## src/rtl/oven_pkg.sv

```systemverilog
// Shared constants and types for the oven ADC front end.
// Imported by the bus interface, the BCD converter and the top.
package oven_pkg;
    localparam int ADC_W        = 12;
    localparam int TEMP_W       = 8;
    localparam int BCD_DIGITS   = 4;
    localparam int FULL_SCALE_C = 250;

    // Full-scale product width: 4095 * 250 needs 20 bits.
    localparam int PROD_W = ADC_W + $clog2(FULL_SCALE_C);

    typedef logic [3:0] bcd_digit_t;
endpackage

```

## src/rtl/oven_adc_temp_if.sv

```systemverilog
// Sample/result bus between the ADC readout and the oven_adc_temp block.
// The master drives samples; the slave returns temperature and BCD display code.
interface oven_adc_temp_if;
    import oven_pkg::*;

    logic [ADC_W-1:0]        data;
    logic [TEMP_W-1:0]       temp;
    logic [4*BCD_DIGITS-1:0] digit_adc;

    modport master (output data, input temp, input digit_adc);
    modport slave  (input data, output temp, output digit_adc);
endinterface

```

## src/rtl/oven_adc_temp_bin2bcd.sv

```systemverilog
// Purely combinational binary-to-BCD converter (unrolled shift-add-3).
module bin2bcd
    import oven_pkg::*;
(
    input  logic [ADC_W-1:0]        bin,
    output logic [4*BCD_DIGITS-1:0] bcd
);
    localparam int BCD_W = 4 * BCD_DIGITS;
    localparam int SW    = ADC_W + BCD_W;

    logic [SW-1:0] scratch;
    bcd_digit_t    nib;

    // Scratch holds {bcd, bin}; each step corrects digits >= 5 then shifts in one bit.
    always_comb begin
        scratch = {{BCD_W{1'b0}}, bin};
        nib     = '0;
        for (int i = 0; i < ADC_W; i++) begin
            for (int d = 0; d < BCD_DIGITS; d++) begin
                nib = scratch[ADC_W + 4*d +: 4];
                if (nib >= 4'd5) begin
                    scratch[ADC_W + 4*d +: 4] = nib + 4'd3;
                end
            end
            scratch = scratch << 1;
        end
        bcd = scratch[SW-1 -: BCD_W];
    end
endmodule

```

## src/rtl/oven_adc_temp.sv

```systemverilog
// Two-stage pipeline: register ADC code, then register scaled temperature
// and its BCD display copy, both derived from the same captured sample.
module oven_adc_temp
    import oven_pkg::*;
(
    input  logic             clk,
    input  logic             rst_n,
    oven_adc_temp_if.slave   bus
);
    logic [ADC_W-1:0]        data_q,  data_d;
    logic [TEMP_W-1:0]       temp_q,  temp_d;
    logic [4*BCD_DIGITS-1:0] digit_q, digit_d;
    logic [PROD_W-1:0]       product;
    logic [4*BCD_DIGITS-1:0] bcd_w;

    bin2bcd u_bin2bcd (
        .bin (data_q),
        .bcd (bcd_w)
    );

    // Result never exceeds 249, so truncating the shifted product is lossless.
    always_comb begin
        data_d  = bus.data;
        product = PROD_W'(data_q) * PROD_W'(FULL_SCALE_C);
        temp_d  = TEMP_W'(product >> ADC_W);
        digit_d = bcd_w;
    end

    always_ff @(posedge clk) begin
        if (!rst_n) begin
            data_q  <= '0;
            temp_q  <= '0;
            digit_q <= '0;
        end else begin
            data_q  <= data_d;
            temp_q  <= temp_d;
            digit_q <= digit_d;
        end
    end

    assign bus.temp      = temp_q;
    assign bus.digit_adc = digit_q;
endmodule

```

## src/flat_wrapper.sv

```systemverilog
// flat-port wrapper written by rule: the top's interface ports become plain ports
module oven_adc_temp_flat import oven_pkg::*;
  (clk, rst_n, bus_data, bus_temp, bus_digit_adc);
  oven_adc_temp_if bus_i ();
  input  logic clk;
  input  logic rst_n;
  input wire logic [$bits(bus_i.data)-1:0] bus_data;
  output wire logic [$bits(bus_i.temp)-1:0] bus_temp;
  output wire logic [$bits(bus_i.digit_adc)-1:0] bus_digit_adc;
  assign bus_i.data = bus_data;
  assign bus_temp = bus_i.temp;
  assign bus_digit_adc = bus_i.digit_adc;
  oven_adc_temp u_core (.clk(clk), .rst_n(rst_n), .bus(bus_i));
endmodule
```

## config.mk

```make
export PLATFORM = ihp-sg13g2
export DESIGN_NAME = oven_adc_temp_flat
export DESIGN_NICKNAME = d
export VERILOG_FILES = /design/src/rtl/oven_pkg.sv /design/src/rtl/oven_adc_temp_if.sv /design/src/rtl/oven_adc_temp_bin2bcd.sv /design/src/rtl/oven_adc_temp.sv /design/src/flat_wrapper.sv
export SDC_FILE = /design/constraint.sdc
export NUM_CORES = 1
export LEC_CHECK = 0
export ABC_AREA = 1
export BUFFER_PORTS_ARGS = -buffer_cell sg13g2_buf_2
export CAP_MARGIN = 20
export CORE_AREA = 20 20 125 128
export CTS_CLUSTER_DIAMETER = 40
export DETAILED_ROUTE_END_ITERATION = 12
export DIE_AREA = 0 0 145 148
export MAX_ROUTING_LAYER = Metal4
export PLACE_DENSITY_LB_ADDON = 0.12
export SLEW_MARGIN = 5
export SYNTH_ARGS = -nofsm -noshare
export SYNTH_HDL_FRONTEND = slang
export SYNTH_SLANG_ARGS = --single-unit
```

## constraint.sdc

```tcl
create_clock -name clk -period 3.2 [get_ports clk]
set_input_delay 0.96 -clock clk [delete_from_list [all_inputs] [get_ports clk]]
set_output_delay 0.96 -clock clk [all_outputs]
set_load 0.005 [all_outputs]
```

After elaboration in Yosys (flattened, before gate mapping)
Index checks and enable logic that the tools add are counted.
Widths: inputs -> output; s select.
Storage, ports and cells
  bits in registers: 36
  bits of input ports: 14
  output and inout port bits: 24
  logic and storage cells: 118
Cells by class
  add/sub/neg operators: 38
  multipliers: 1
  magnitude comparators: 38
  muxes and demuxes: 38
Operators with widths (count)
  $ge 4x3->1 const B: 34
  $add 4x2->4 const B: 27
  $mux 4: 27
  $mux 3: 11
  $add 3x2->3 const B: 7
  $mul 12x7->19 const B: 1
  $add 1x2->3 const AB: 3
  $ge 1x3->1 const AB: 3
  $add 1x2->3 const B: 1
  $ge 1x3->1 const B: 1

Depth between registers and ports, before layout
Gate-level depths: netlist of the first run.
  depth in word-level cells: 22
  gate-level depth with buffers: 41

Hierarchy
A second synthesis of the first run with hierarchy kept.
Second synthesis, totals
  cell total of the unflattened synthesis: 685
  area total of the unflattened synthesis: 7419.0 µm²
By module, submodules not included
  oven_adc_temp: instances 1, cells an instance 480, area each 5637.3 µm², seq. area each 1763.6 µm²
  bin2bcd: instances 1, cells an instance 205, area each 1781.7 µm², seq. area each 0.0 µm²

Worst setup path before layout of the first run
No wires, ideal clock.
  path type: flip-flop to flip-flop
  from: register u_core.data_q[11]
  to: register u_core.digit_q[6] (netlist: u_core.bus.digit_adc[6])
  arrival time: 2464 ps
  data required time: 3075 ps
  slack: 611 ps
  cell stages (with the launch flop): 36
  buffers on the path: 1
  period minus slack after synthesis: 2589 ps
  cells stage by stage: dfrbpq_1 > buf_8 > nand3_1 > nand3_1 > nand2_2 > nand3_1 > nand3_1 > nand2_2 > nand2_2 > nand2_2 > nand3_1 > nand2_2 > nand3_1 > nand2_1 > nand2_2 > xnor2_1 > nand2_1 > nand2_2 > nand2_2 > xor2_1 > nand2_1 > nand2_2 > nand2_2 > nand2_1 > nand2b_1 > nand2_2 > nand2_2 > nand2_2 > nand2_1 > nand2b_1 > nand2_2 > nand2_2 > nand2_2 > nand2_2 > nand2_2 > a21oi_2
On the way
  longest elaborated chain between the ends: 22
  elaborated cells on any way between the ends: 57
  those cells by class: add/sub: 19; order compare: 19; mux: 19
Ends and longest elaborated chain
  from (decl): RTL line oven_adc_temp.sv:10  | logic [ADC_W-1:0] data_q, data_d;
  from (signal assigned): RTL line oven_adc_temp.sv:35  | data_q <= data_d;
  $ge 1x3->1 or $add 1x2->3 (tied branches): RTL line oven_adc_temp_bin2bcd.sv:21, oven_adc_temp_bin2bcd.sv:22
  $mux 3 (*): RTL line oven_adc_temp_bin2bcd.sv:21  | if (nib >= 4'd5) begin
  $add 4x2->4 or $ge 4x3->1 (tied branches): RTL line oven_adc_temp_bin2bcd.sv:22, oven_adc_temp_bin2bcd.sv:21
  $mux 4 (*): RTL line oven_adc_temp_bin2bcd.sv:21
  $add 4x2->4 or $ge 4x3->1 (tied branches): RTL line oven_adc_temp_bin2bcd.sv:22, oven_adc_temp_bin2bcd.sv:21
  $mux 4: RTL line oven_adc_temp_bin2bcd.sv:21
  $ge 4x3->1 or $add 4x2->4 (tied branches): RTL line oven_adc_temp_bin2bcd.sv:21, oven_adc_temp_bin2bcd.sv:22
  $mux 4: RTL line oven_adc_temp_bin2bcd.sv:21
  (+6 left out)
  $add 4x2->4 or $ge 4x3->1 (tied branches): RTL line oven_adc_temp_bin2bcd.sv:22, oven_adc_temp_bin2bcd.sv:21
  $mux 4: RTL line oven_adc_temp_bin2bcd.sv:21
  $add 4x2->4 or $ge 4x3->1 (tied branches): RTL line oven_adc_temp_bin2bcd.sv:22, oven_adc_temp_bin2bcd.sv:21
  $mux 4: RTL line oven_adc_temp_bin2bcd.sv:21
  $add 4x2->4 or $ge 4x3->1 (tied branches): RTL line oven_adc_temp_bin2bcd.sv:22, oven_adc_temp_bin2bcd.sv:21
  $mux 4: RTL line oven_adc_temp_bin2bcd.sv:21
  $add 4x2->4 or $ge 4x3->1 (tied branches): RTL line oven_adc_temp_bin2bcd.sv:22, oven_adc_temp_bin2bcd.sv:21
  $mux 4 (*): RTL line oven_adc_temp_bin2bcd.sv:21
  to (signal assigned): RTL line oven_adc_temp.sv:37  | digit_q <= digit_d;
  to (decl): RTL line oven_adc_temp.sv:12  | logic [4*BCD_DIGITS-1:0] digit_q, digit_d;
Every way passes the cells marked *; elsewhere a longest branch is shown, timed or not.
A chain may end at the register's enable or synchronous reset.

Worst setup path in the final report of the first run
  from: register u_core.data_q[9]
  to: register u_core.digit_q[2] (netlist: u_core.bus.digit_adc[2])
On the way
  longest elaborated chain between the ends: 18
  elaborated cells on any way between the ends: 27
  those cells by class: add/sub: 9; order compare: 9; mux: 9
Ends and longest elaborated chain (RTL line)
  $add 4x2->4 or $ge 4x3->1 (tied branches): oven_adc_temp_bin2bcd.sv:22, oven_adc_temp_bin2bcd.sv:21
  $mux 4 (*): oven_adc_temp_bin2bcd.sv:21
  $add 4x2->4 or $ge 4x3->1 (tied branches): oven_adc_temp_bin2bcd.sv:22, oven_adc_temp_bin2bcd.sv:21
  $mux 4 (*): oven_adc_temp_bin2bcd.sv:21
  $add 4x2->4 or $ge 4x3->1 (tied branches): oven_adc_temp_bin2bcd.sv:22, oven_adc_temp_bin2bcd.sv:21
  $mux 4 (*): oven_adc_temp_bin2bcd.sv:21
  $ge 4x3->1 or $add 4x2->4 (tied branches): oven_adc_temp_bin2bcd.sv:21, oven_adc_temp_bin2bcd.sv:22
  $mux 4 (*): oven_adc_temp_bin2bcd.sv:21
  (+2 left out)
  $add 4x2->4 or $ge 4x3->1 (tied branches): oven_adc_temp_bin2bcd.sv:22, oven_adc_temp_bin2bcd.sv:21
  $mux 4 (*): oven_adc_temp_bin2bcd.sv:21
  $ge 4x3->1 or $add 4x2->4 (tied branches): oven_adc_temp_bin2bcd.sv:21, oven_adc_temp_bin2bcd.sv:22
  $mux 4 (*): oven_adc_temp_bin2bcd.sv:21
  $ge 4x3->1 or $add 4x2->4 (tied branches): oven_adc_temp_bin2bcd.sv:21, oven_adc_temp_bin2bcd.sv:22
  $mux 4 (*): oven_adc_temp_bin2bcd.sv:21
  $add 4x2->4 or $ge 4x3->1 (tied branches): oven_adc_temp_bin2bcd.sv:22, oven_adc_temp_bin2bcd.sv:21
  $mux 4 (*): oven_adc_temp_bin2bcd.sv:21
Marked as above.

==> flow_summary.toml, run 1 <==
[layout]
antennaDiodeCount = 0
num-nets-final = 700
stdcell_count = 689
layout-drive-gt1-share = 0.183
final.fill_count = 553
area_grow_syn2layout_pct = 15.5

[clock_tree]
total_number_of_clock_tree_sinks = 35
clock_pin_slew_worst_setup_and_hold_paths_ns = 0.05
cts_made_buffers = 9
cts_root_buf = "sg13g2_buf_4"
cts_tree = "done"
clkLatencyLatePin_ns = 0.23
max-clock-path-buffers = 2
cts_htree_levels = 3

[drt]
routed_via_density = 5.20
detail_route.wl_per_cell_um = 17.3
ant_nets = 0
dr.first_iter.drc_count = 251
routed_wirelength_um = 11900
first_pass_iters = 4
post-route-drc-count = 0
route.vias.total = 3586

[synthesis]
yosys_cell_types = 31
post_synthesis_instance_area_mm2 = 0.00659
synth_top_area_frac = 0.260
synth-main-ff-cell = "sg13g2_dfrbpq_1"
synth.top_cells.by_count = "97 x sg13g2_nand2_1, 81 x sg13g2_inv_1, 48 x sg13g2_nor2_1"
synth.ff_latch_count = 35
yosys_warnings = 1
post_synth_main_area_contributors = "sg13g2_dfrbpq_1 26%, sg13g2_nand2_1 11%, sg13g2_xnor2_1 9.2%, sg13g2_nand2_2 6.8%, sg13g2_inv_1 6.7%"
synth_simple_gate_area_frac = 0.361
post_synth_mux_area_share = 0
synth.largest_area_cell = "sg13g2_dfrbpq_1"
synth_most_common_cell = "sg13g2_nand2_1"
post_synth_xor_area_fraction = 0.154
main_combinational_cell_family_by_area_after_synthesis = "simple AND/OR/NAND/NOR gates"
synth_seq_area_share = 0.260
synth.avg_cell_area_um2 = 11.6
syn-instance-count = 566
synth-compound-area-share = 0.121

[pwr]
sw_frac_of_total = 0.396
p_seq_frac = 0.319
comb_power_share = 0.587
power_density_over_cell_area_mw_per_mm2 = 312
ir_worst_vdd_mv = 9.08
pwr-share-clk = 0.094
internal_power_mw = 1.43
p_switching_mw = 0.941
power_leakage_nw = 229

[timing]
final_setup_skew_ns = 0.00964
transition_time_of_the_tightest_slew_check_pin_ns = 0.232
holdWs_ns = 0.306
timing.final.hold_violations = 0
setup_viols_final = 0
timing.final.max_slew_violations = 0
post-route-min-period_ns = 3.06
drv_fanout = 0
layout_setup_ws_ns = 0.136
min_period_over_period = 0.958
unrepaired_setup_endpoints_after_global_routing = "yes"
fmax_mhz = 326
timing.slew.headroom = 0.908

[die]
tapcell.inserted = 0
floorplan.die.height_um = 148
die_w_um = 145
starting_density = 0.617
site_rows = 27
placeableCoreArea_mm2 = 0.0107
fp.dieArea_mm2 = 0.0215
io_pins = 38

[worst_setup_path]
crit_path_max_fanout = 5
startpoint_type = "register"
end_kind = "register"
critPathSlowestCell = "sg13g2_dfrbpq_2"
setup.worst_path.class = "register to register"
worst_path_largest_cell_delay_ns = 0.24
worstPathArrival_ns = 3.17
worst_ep_required_time_ns = 3.31

[placement]
dp.cells = 631
port_buffers = 36
pre_cts_ws_ns = 0.0414
detailedPlacementHpwl_um = 9170
gp_congestion = 0.618

[global_route]
grt_first_pass_wirelength_um = 18400
grt_pass1_vias = 3284
maximum_number_of_pins_on_one_net_before_global_route_repair = 9
antenna_found_initial = 0
grt_usage = 0.101
grt_remaining_overflow = 0

[run_status]
outcome = "finished, final reports clean"

[run]
max_cap_viol_count = 0

[hold_path]
hp-class = "register to register"
power by group through the flow:
stage                     logic (mW)  registers (mW)  clock network [mW]
final                           1.39           0.758               0.222
after global routing            1.54           0.763               0.251
after floorplan                0.984           0.760                   0
after global placement          1.15           0.762                   0
after detailed placement        1.21           0.763                   0
after CTS                       1.22           0.756               0.231
layout by cell type (no fill, tap or decap), types with 7 or more instances in the layout:
cell type,Yosys,final
sg13g2_nand2_1,97,87
sg13g2_inv_1,81,80
sg13g2_buf_1,7,54
sg13g2_nand2_2,41,51
sg13g2_nor2_1,48,48
sg13g2_xnor2_1,42,42
sg13g2_a21oi_1,41,40
sg13g2_buf_2,3,36
sg13g2_nand3_1,35,35
sg13g2_tiehi,1,35
sg13g2_xor2_1,28,28
sg13g2_dfrbpq_1,35,28
sg13g2_nand2b_1,20,19
sg13g2_o21ai_1,19,19
sg13g2_nor2b_1,16,14
sg13g2_buf_4,2,9
sg13g2_inv_2,1,7
sg13g2_a21o_1,7,7
sg13g2_and2_1,7,7
sg13g2_dfrbpq_2,0,7
kinds of logic (layout without fill, tap and decap cells):
kind of cell,Yosys count,count (layout)
simple gates,280,280
compound gates,80,80
other cells,2,36
xor+xnor,70,70
buf+inv,99,188
flops,35,35
sequential cells by signal, summed over array words and instances, names as in the netlist:
register              count
u_core.bus.digit_adc     15
u_core.data_q            12
u_core.bus.temp           8
metal layers:
layer,share of wire,global-route usage,wire [um],vias up
Metal2,0.55,0.191,6530,1471
Metal1,-,-,-,1991
Metal4,0.060,0,716,0
Metal5,0,-,0,-
Metal3,0.39,0.109,4690,124
through the flow:
stage	utilization	power, mW	instance area, um2	TNS (ns)
2_1_floorplan	-	1.74	6840	0
3_3_place_gp	0.660	1.92	7050	0
3_5_place_dp	0.660	1.98	7050	0
4_1_cts	0.674	2.21	7200	0
5_1_grt	0.713	2.55	7620	-0.765
6_report	0.713	2.37	7620	0
final cells by class:
class	instances	area, um2	share of cell area
Timing Repair Buffer	91	742	0.0974
Inverter	83	477	0.0626
Clock inverter	5	27.2	0.00357
Multi-Input combinational cell	430	4250	0.558
Clock buffer	9	131	0.0172
Sequential cell	35	1730	0.227
Tie cell	36	261	0.0343
final timing paths:
| kind | start | endpoint | slack, ns | cells past startpoint |
|---|---|---|---|---|
| min reg2reg | u_core.data_q[0] | u_core.bus.digit_adc[0] | 0.31 | 2 |
| max reg2reg | u_core.data_q[9] | u_core.bus.digit_adc[2] | 0.14 | 30 |
| min | u_core.data_q[0] | u_core.bus.digit_adc[0] | 0.31 | 2 |
| max | u_core.data_q[9] | u_core.bus.digit_adc[2] | 0.14 | 30 |
critical path: cells and delay by family, from the launching register on:
kind | cells | cell delay [ns]
compound gates | 2 | 0.17
simple gates | 24 | 2.24
buf+inv | 4 | 0.28
flops | 1 | 0.24
repair_timing:
item,CTS,global route
endpoints found under the setup margin,0,14
resized for setup,0,29
hold buffers,0,0
setup buffers,0,44
No activity file was read; power rests on OpenSTA's default activity.
==> run 2: changes to the inputs <==
--- a/config.mk
+++ b/config.mk
@@ -8,10 +8,10 @@
 export ABC_AREA = 1
 export BUFFER_PORTS_ARGS = -buffer_cell sg13g2_buf_2
 export CAP_MARGIN = 20
-export CORE_AREA = 20 20 125 128
+export CORE_AREA = 20 20 184 187
 export CTS_CLUSTER_DIAMETER = 40
 export DETAILED_ROUTE_END_ITERATION = 12
-export DIE_AREA = 0 0 145 148
+export DIE_AREA = 0 0 204 207
 export MAX_ROUTING_LAYER = Metal4
 export PLACE_DENSITY_LB_ADDON = 0.12
 export SLEW_MARGIN = 5
==> flow_summary.toml, run 2 (synthesis gave the netlist of run 1 again) <==
[run_status]
outcome = "finished, final reports clean"

[clock_tree]
cts_htree_levels = 3
total_number_of_clock_tree_sinks = 35
clkLatencyLatePin_ns = 0.18
cts_made_buffers = 9
clock_pin_slew_worst_setup_and_hold_paths_ns = 0.03
holdBufCountCts = 0
cts_root_buf = "sg13g2_buf_8"
max-clock-path-buffers = 2
cts_tree = "done"

[worst_setup_path]
worst_ep_required_time_ns = 3.26
timing.critical_path.mode_cell = "sg13g2_nand2_2"
end_kind = "register"
path_delay_family = "simple AND/OR/NAND/NOR gates"
setup.worst_path.class = "register to register"
critical_path.n_buffers_inverters = 3
startpoint_type = "register"
worst_path_largest_cell_delay_ns = 0.25
worstPathArrival_ns = 2.99
critPathSlowestCell = "sg13g2_dfrbpq_2"
crit_path_max_fanout = 7

[die]
site_rows = 43
tapcell.inserted = 0
placeableCoreArea_mm2 = 0.0266
die_w_um = 204
starting_density = 0.248
io_pins = 38
fp.dieArea_mm2 = 0.0422
floorplan.die.height_um = 207

[layout]
layout_commonest_cell = "sg13g2_nand2_1"
layout-drive-gt1-share = 0.173
final.fill_count = 1893
antennaDiodeCount = 0
num-nets-final = 687
total_area_of_multi_input_combinational_cells_mm2 = 0.00423
area_grow_syn2layout_pct = 14.6
final-seq-area_mm2 = 0.00173
most_frequent_cells_in_the_layout = "92 x sg13g2_nand2_1, 84 x sg13g2_inv_1, 47 x sg13g2_nor2_1, 46 x sg13g2_nand2_2, 42 x sg13g2_xnor2_1"
final_core_utilization = 0.284
largest_register_ffs = 15

[pwr]
comb_power_share = 0.536
p_seq_frac = 0.318
pwr-share-clk = 0.147
ir_worst_vdd_mv = 5.23
internal_power_mw = 1.49
p_switching_mw = 0.896
sw_frac_of_total = 0.375
power_density_over_cell_area_mw_per_mm2 = 316
power_leakage_nw = 1210

[timing]
min_period_over_period = 0.915
setup_viols_final = 0
final_setup_skew_ns = 0.00318
drv_fanout = 0
post-route-min-period_ns = 2.93
transition_time_of_the_tightest_slew_check_pin_ns = 0.252
layout_setup_ws_ns = 0.271
unrepaired_setup_endpoints_after_global_routing = "yes"
timing.final.max_slew_violations = 0
timing.slew.headroom = 0.899
timing.final.hold_violations = 0
fmax_mhz = 341

[placement]
gp_congestion = 0.594
port_buffers = 36
detailedPlacementHpwl_um = 10000
pre_cts_ws_ns = 0.128

[drt]
routed_wirelength_um = 12300
ant_nets = 0
detail_route.wl_per_cell_um = 18.1
route.vias.total = 3457
routed_via_density = 5.11
first_pass_iters = 4
post-route-drc-count = 0
dr.first_iter.drc_count = 117

[run]
max_cap_viol_count = 0

[global_route]
grt_first_pass_wirelength_um = 19600
grt_remaining_overflow = 0
maximum_number_of_pins_on_one_net_before_global_route_repair = 9
grt_usage = 0.0559
grt_pass1_vias = 3450
antenna_found_initial = 0

[hold_path]
hp-class = "register to register"
==> run 2: cell types whose count changed in the layout (fill, tap and decap cells not counted), moves of 4 or more <==
cell	previous run	this run
sg13g2_buf_1	54	40
sg13g2_buf_4	9	0
sg13g2_buf_8	1	9
sg13g2_inv_1	80	84
sg13g2_inv_2	7	3
sg13g2_nand2_1	87	92
sg13g2_nand2_2	51	46
==> run 2: power by group through the flow <==
| stage | clock (mW) | combinational (mW) | sequential [mW] |
|---|---|---|---|
| detailed placement | 0 | 1.22 | 0.764 |
| floorplan | 0 | 0.984 | 0.760 |
| global route | 0.390 | 1.45 | 0.764 |
| finish | 0.350 | 1.28 | 0.759 |
| global placement | 0 | 1.21 | 0.764 |
| CTS | 0.370 | 1.22 | 0.759 |
==> run 2: layer usage <==
metal	part of all wire	vias to the layer above	routed length [um]	GRT usage
Metal1	-	1969	-	-
Metal2	0.52	1436	6390	0.0926
Metal3	0.45	52	5570	0.0701
Metal4	0.024	0	295	0.000637
Metal5	0	-	0	-
==> run 2: final timing paths <==
kind | end | start | cells past startpoint | slack [ns]
min reg2reg | u_core.bus.digit_adc[0] | u_core.data_q[0] | 2 | 0.31
min | u_core.bus.digit_adc[0] | u_core.data_q[0] | 2 | 0.31
max reg2reg | u_core.bus.digit_adc[6] | u_core.data_q[9] | 36 | 0.27
max | u_core.bus.digit_adc[6] | u_core.data_q[9] | 36 | 0.27
==> run 2: worst reg2reg max path: cells and delay by family (launching register included) <==
kind / cells / stage delay [ns]
flip-flops: 1 / 0.25
buffers and inverters: 3 / 0.18
AND/OR/NAND/NOR: 32 / 2.37
AO/OA/AOI/OAI: 1 / 0.05
==> run 2: timing repair <==
action,CTS,global route
gates resized for setup,0,17
setup endpoints to repair,0,15
setup buffers,0,28
==> run 2: per-stage QoR <==
step                      std cells  power [mW]  TNS (ns)  hold slack [ns]  area (um2)
after floorplan                 600        1.74         0            0.276        6840
after global placement          634        1.97         0            0.304        7070
after detailed placement        634        1.98         0            0.297        7070
after CTS                       648        2.35         0            0.307        7310
after global routing            676        2.60    -0.256            0.330        7560
final                           676        2.39         0            0.305        7560
==> run 2: final cells by class <==
type | instances | share of cell area
multi-input combinational | 430 | 0.559
sequential | 35 | 0.229
timing repair buffer | 78 | 0.0840
inverter | 83 | 0.0622
tie | 36 | 0.0346
clock buffer | 9 | 0.0281
clock inverter | 5 | 0.00360
==> run 3: changes to the inputs <==
--- a/config.mk
+++ b/config.mk
@@ -8,10 +8,10 @@
 export ABC_AREA = 1
 export BUFFER_PORTS_ARGS = -buffer_cell sg13g2_buf_2
 export CAP_MARGIN = 20
-export CORE_AREA = 20 20 184 187
+export CORE_AREA = 20 20 203 170
 export CTS_CLUSTER_DIAMETER = 40
 export DETAILED_ROUTE_END_ITERATION = 12
-export DIE_AREA = 0 0 204 207
+export DIE_AREA = 0 0 223 190
 export MAX_ROUTING_LAYER = Metal4
 export PLACE_DENSITY_LB_ADDON = 0.12
 export SLEW_MARGIN = 5
==> flow_summary.toml, run 3 (synthesis gave the netlist of run 1 again) <==
[die]
fp.dieArea_mm2 = 0.0424
floorplan.die.height_um = 190
placeableCoreArea_mm2 = 0.0262
site_rows = 38
io_pins = 38
die_w_um = 223
starting_density = 0.252
tapcell.inserted = 0

[timing]
timing.slew.headroom = 0.905
drv_fanout = 0
setup_viols_final = 0
fmax_mhz = 339
min_period_over_period = 0.922
unrepaired_setup_endpoints_after_global_routing = "yes"
final_setup_skew_ns = 0.00401
holdWs_ns = 0.304
timing.final.hold_violations = 0
transition_time_of_the_tightest_slew_check_pin_ns = 0.238
post-route-min-period_ns = 2.95
timing.final.max_slew_violations = 0
layout_setup_ws_ns = 0.249

[pwr]
power_density_over_cell_area_mw_per_mm2 = 325
power_leakage_nw = 1180
ir_worst_vdd_mv = 7.78

[worst_setup_path]
critical_path.n_buffers_inverters = 5
timing.critical_path.mode_cell = "sg13g2_nand3_1"
worstPathArrival_ns = 3.01
regToRegStartpoint = "u_core.data_q[11]"
worst_ep_required_time_ns = 3.26
end_kind = "register"
startpoint_type = "register"
crit_path_max_fanout = 5
setup.worst_path.class = "register to register"
worst_path_largest_cell_delay_ns = 0.21
worst-r2r-cell-count = 29
critPathSlowestCell = "sg13g2_dfrbpq_2"
worst-r2r-setup-slack_ns = 0.25
path_delay_family = "simple AND/OR/NAND/NOR gates"
timing.rr.end = "u_core.bus.digit_adc[3]"

[drt]
ant_nets = 0
metal3RoutedLength_um = 6410
detail_route.wl_per_cell_um = 18.9
first_pass_iters = 4
dr.first_iter.drc_count = 108
routed_via_density = 5.02
detailroute.wirelength.metal4_um = 180
routed_wirelength_um = 13200
routedLengthmetal2_um = 6590
post-route-drc-count = 0
route.vias.total = 3499

[hold_path]
hold_start = "u_core.data_q[0]"
hp-class = "register to register"
hold_worst_path_end = "u_core.bus.digit_adc[0]"
whs_path_depth = 2

[clock_tree]
cts_root_buf = "sg13g2_buf_8"
clock_pin_slew_worst_setup_and_hold_paths_ns = 0.03
cts_tree = "done"
clkLatencyLatePin_ns = 0.18
cts_made_buffers = 9
total_number_of_clock_tree_sinks = 35
holdBufCountCts = 0
max-clock-path-buffers = 2
cts_htree_levels = 3

[placement]
detailedPlacementHpwl_um = 10700
port_buffers = 36
gp_congestion = 0.595
pre_cts_ws_ns = 0.0512

[global_route]
grt_pass1_vias = 3507
grt_most_used_layer = "Metal2"
grt_usage = 0.0584
antenna_found_initial = 0
grt_first_pass_wirelength_um = 20500
grt_remaining_overflow = 0
grt_util_metal2 = 0.0899
grt_util_metal3 = 0.0798
grt_use_metal4 = 0
maximum_number_of_pins_on_one_net_before_global_route_repair = 9

[layout]
num-nets-final = 708
antennaDiodeCount = 0
final.fill_count = 1847
area_grow_syn2layout_pct = 17.9
largest_register_ffs = 15
most_frequent_cells_in_the_layout = "88 x sg13g2_nand2_1, 82 x sg13g2_inv_1, 59 x sg13g2_buf_1, 50 x sg13g2_nand2_2, 47 x sg13g2_nor2_1"
layout-drive-gt1-share = 0.181
layout_commonest_cell = "sg13g2_nand2_1"

[run_status]
outcome = "finished, final reports clean"

[run]
max_cap_viol_count = 0
## run 3: report_power, final
group	internal (mW)	switching, mW
Clock	0.211	0.135
Sequential	0.739	0.0205
Combinational	0.620	0.803
## run 3: how the worst max path moves through the flow
stage	startpoint	slack [ns]	endpoint	cells after the start
2_1_floorplan	u_core.data_q[11]	0.61	u_core.bus.digit_adc[6]	35
3_3_place_gp	u_core.data_q[11]	0.08	u_core.bus.digit_adc[6]	35
3_5_place_dp	u_core.data_q[11]	0.05	u_core.bus.digit_adc[6]	37
4_1_cts	u_core.data_q[11]	0.03	u_core.bus.digit_adc[6]	35
5_1_grt	u_core.data_q[11]	-0.08	u_core.bus.digit_adc[2]	30
6_report	u_core.data_q[11]	0.25	u_core.bus.digit_adc[3]	29
## run 3: per-stage QoR
| stage | cells | total power [mW] | area [um2] | util | TNS, ns |
|---|---|---|---|---|---|
| floorplan | 600 | 1.74 | 6840 | - | 0 |
| global placement | 634 | 1.97 | 7070 | 0.270 | 0 |
| detailed placement | 634 | 1.99 | 7070 | 0.270 | 0 |
| CTS | 648 | 2.36 | 7310 | 0.279 | 0 |
| global route | 697 | 2.75 | 7780 | 0.297 | -0.481 |
| finish | 697 | 2.53 | 7780 | 0.297 | 0 |
## run 3: cell type report
class	count	area (um2)	area share
inverter	83	477	0.0614
tie	36	261	0.0336
clock inverter	5	27.2	0.00350
timing repair buffer	99	822	0.106
sequential	35	1730	0.222
clock buffer	9	212	0.0273
multi-input combinational	430	4250	0.547
## run 3: worst register-to-register path, delay by kind of cell, from the launching register on
kind / cells / stage delay (ns)
buf+inv: 5 / 0.45
compound gates: 1 / 0.06
simple gates: 23 / 2.10
flops: 1 / 0.21
## run 3: routing by layer
layer   vias up  share of wire
Metal5        -              0
Metal4        0          0.014
Metal3       38           0.49
Metal2     1461           0.50
Metal1     2000              -
## run 3: repair_timing
item | 4_1_cts | 5_1_grt
setup buffers | 0 | 49
endpoints found under the setup margin | 0 | 13
resized for setup | 0 | 27
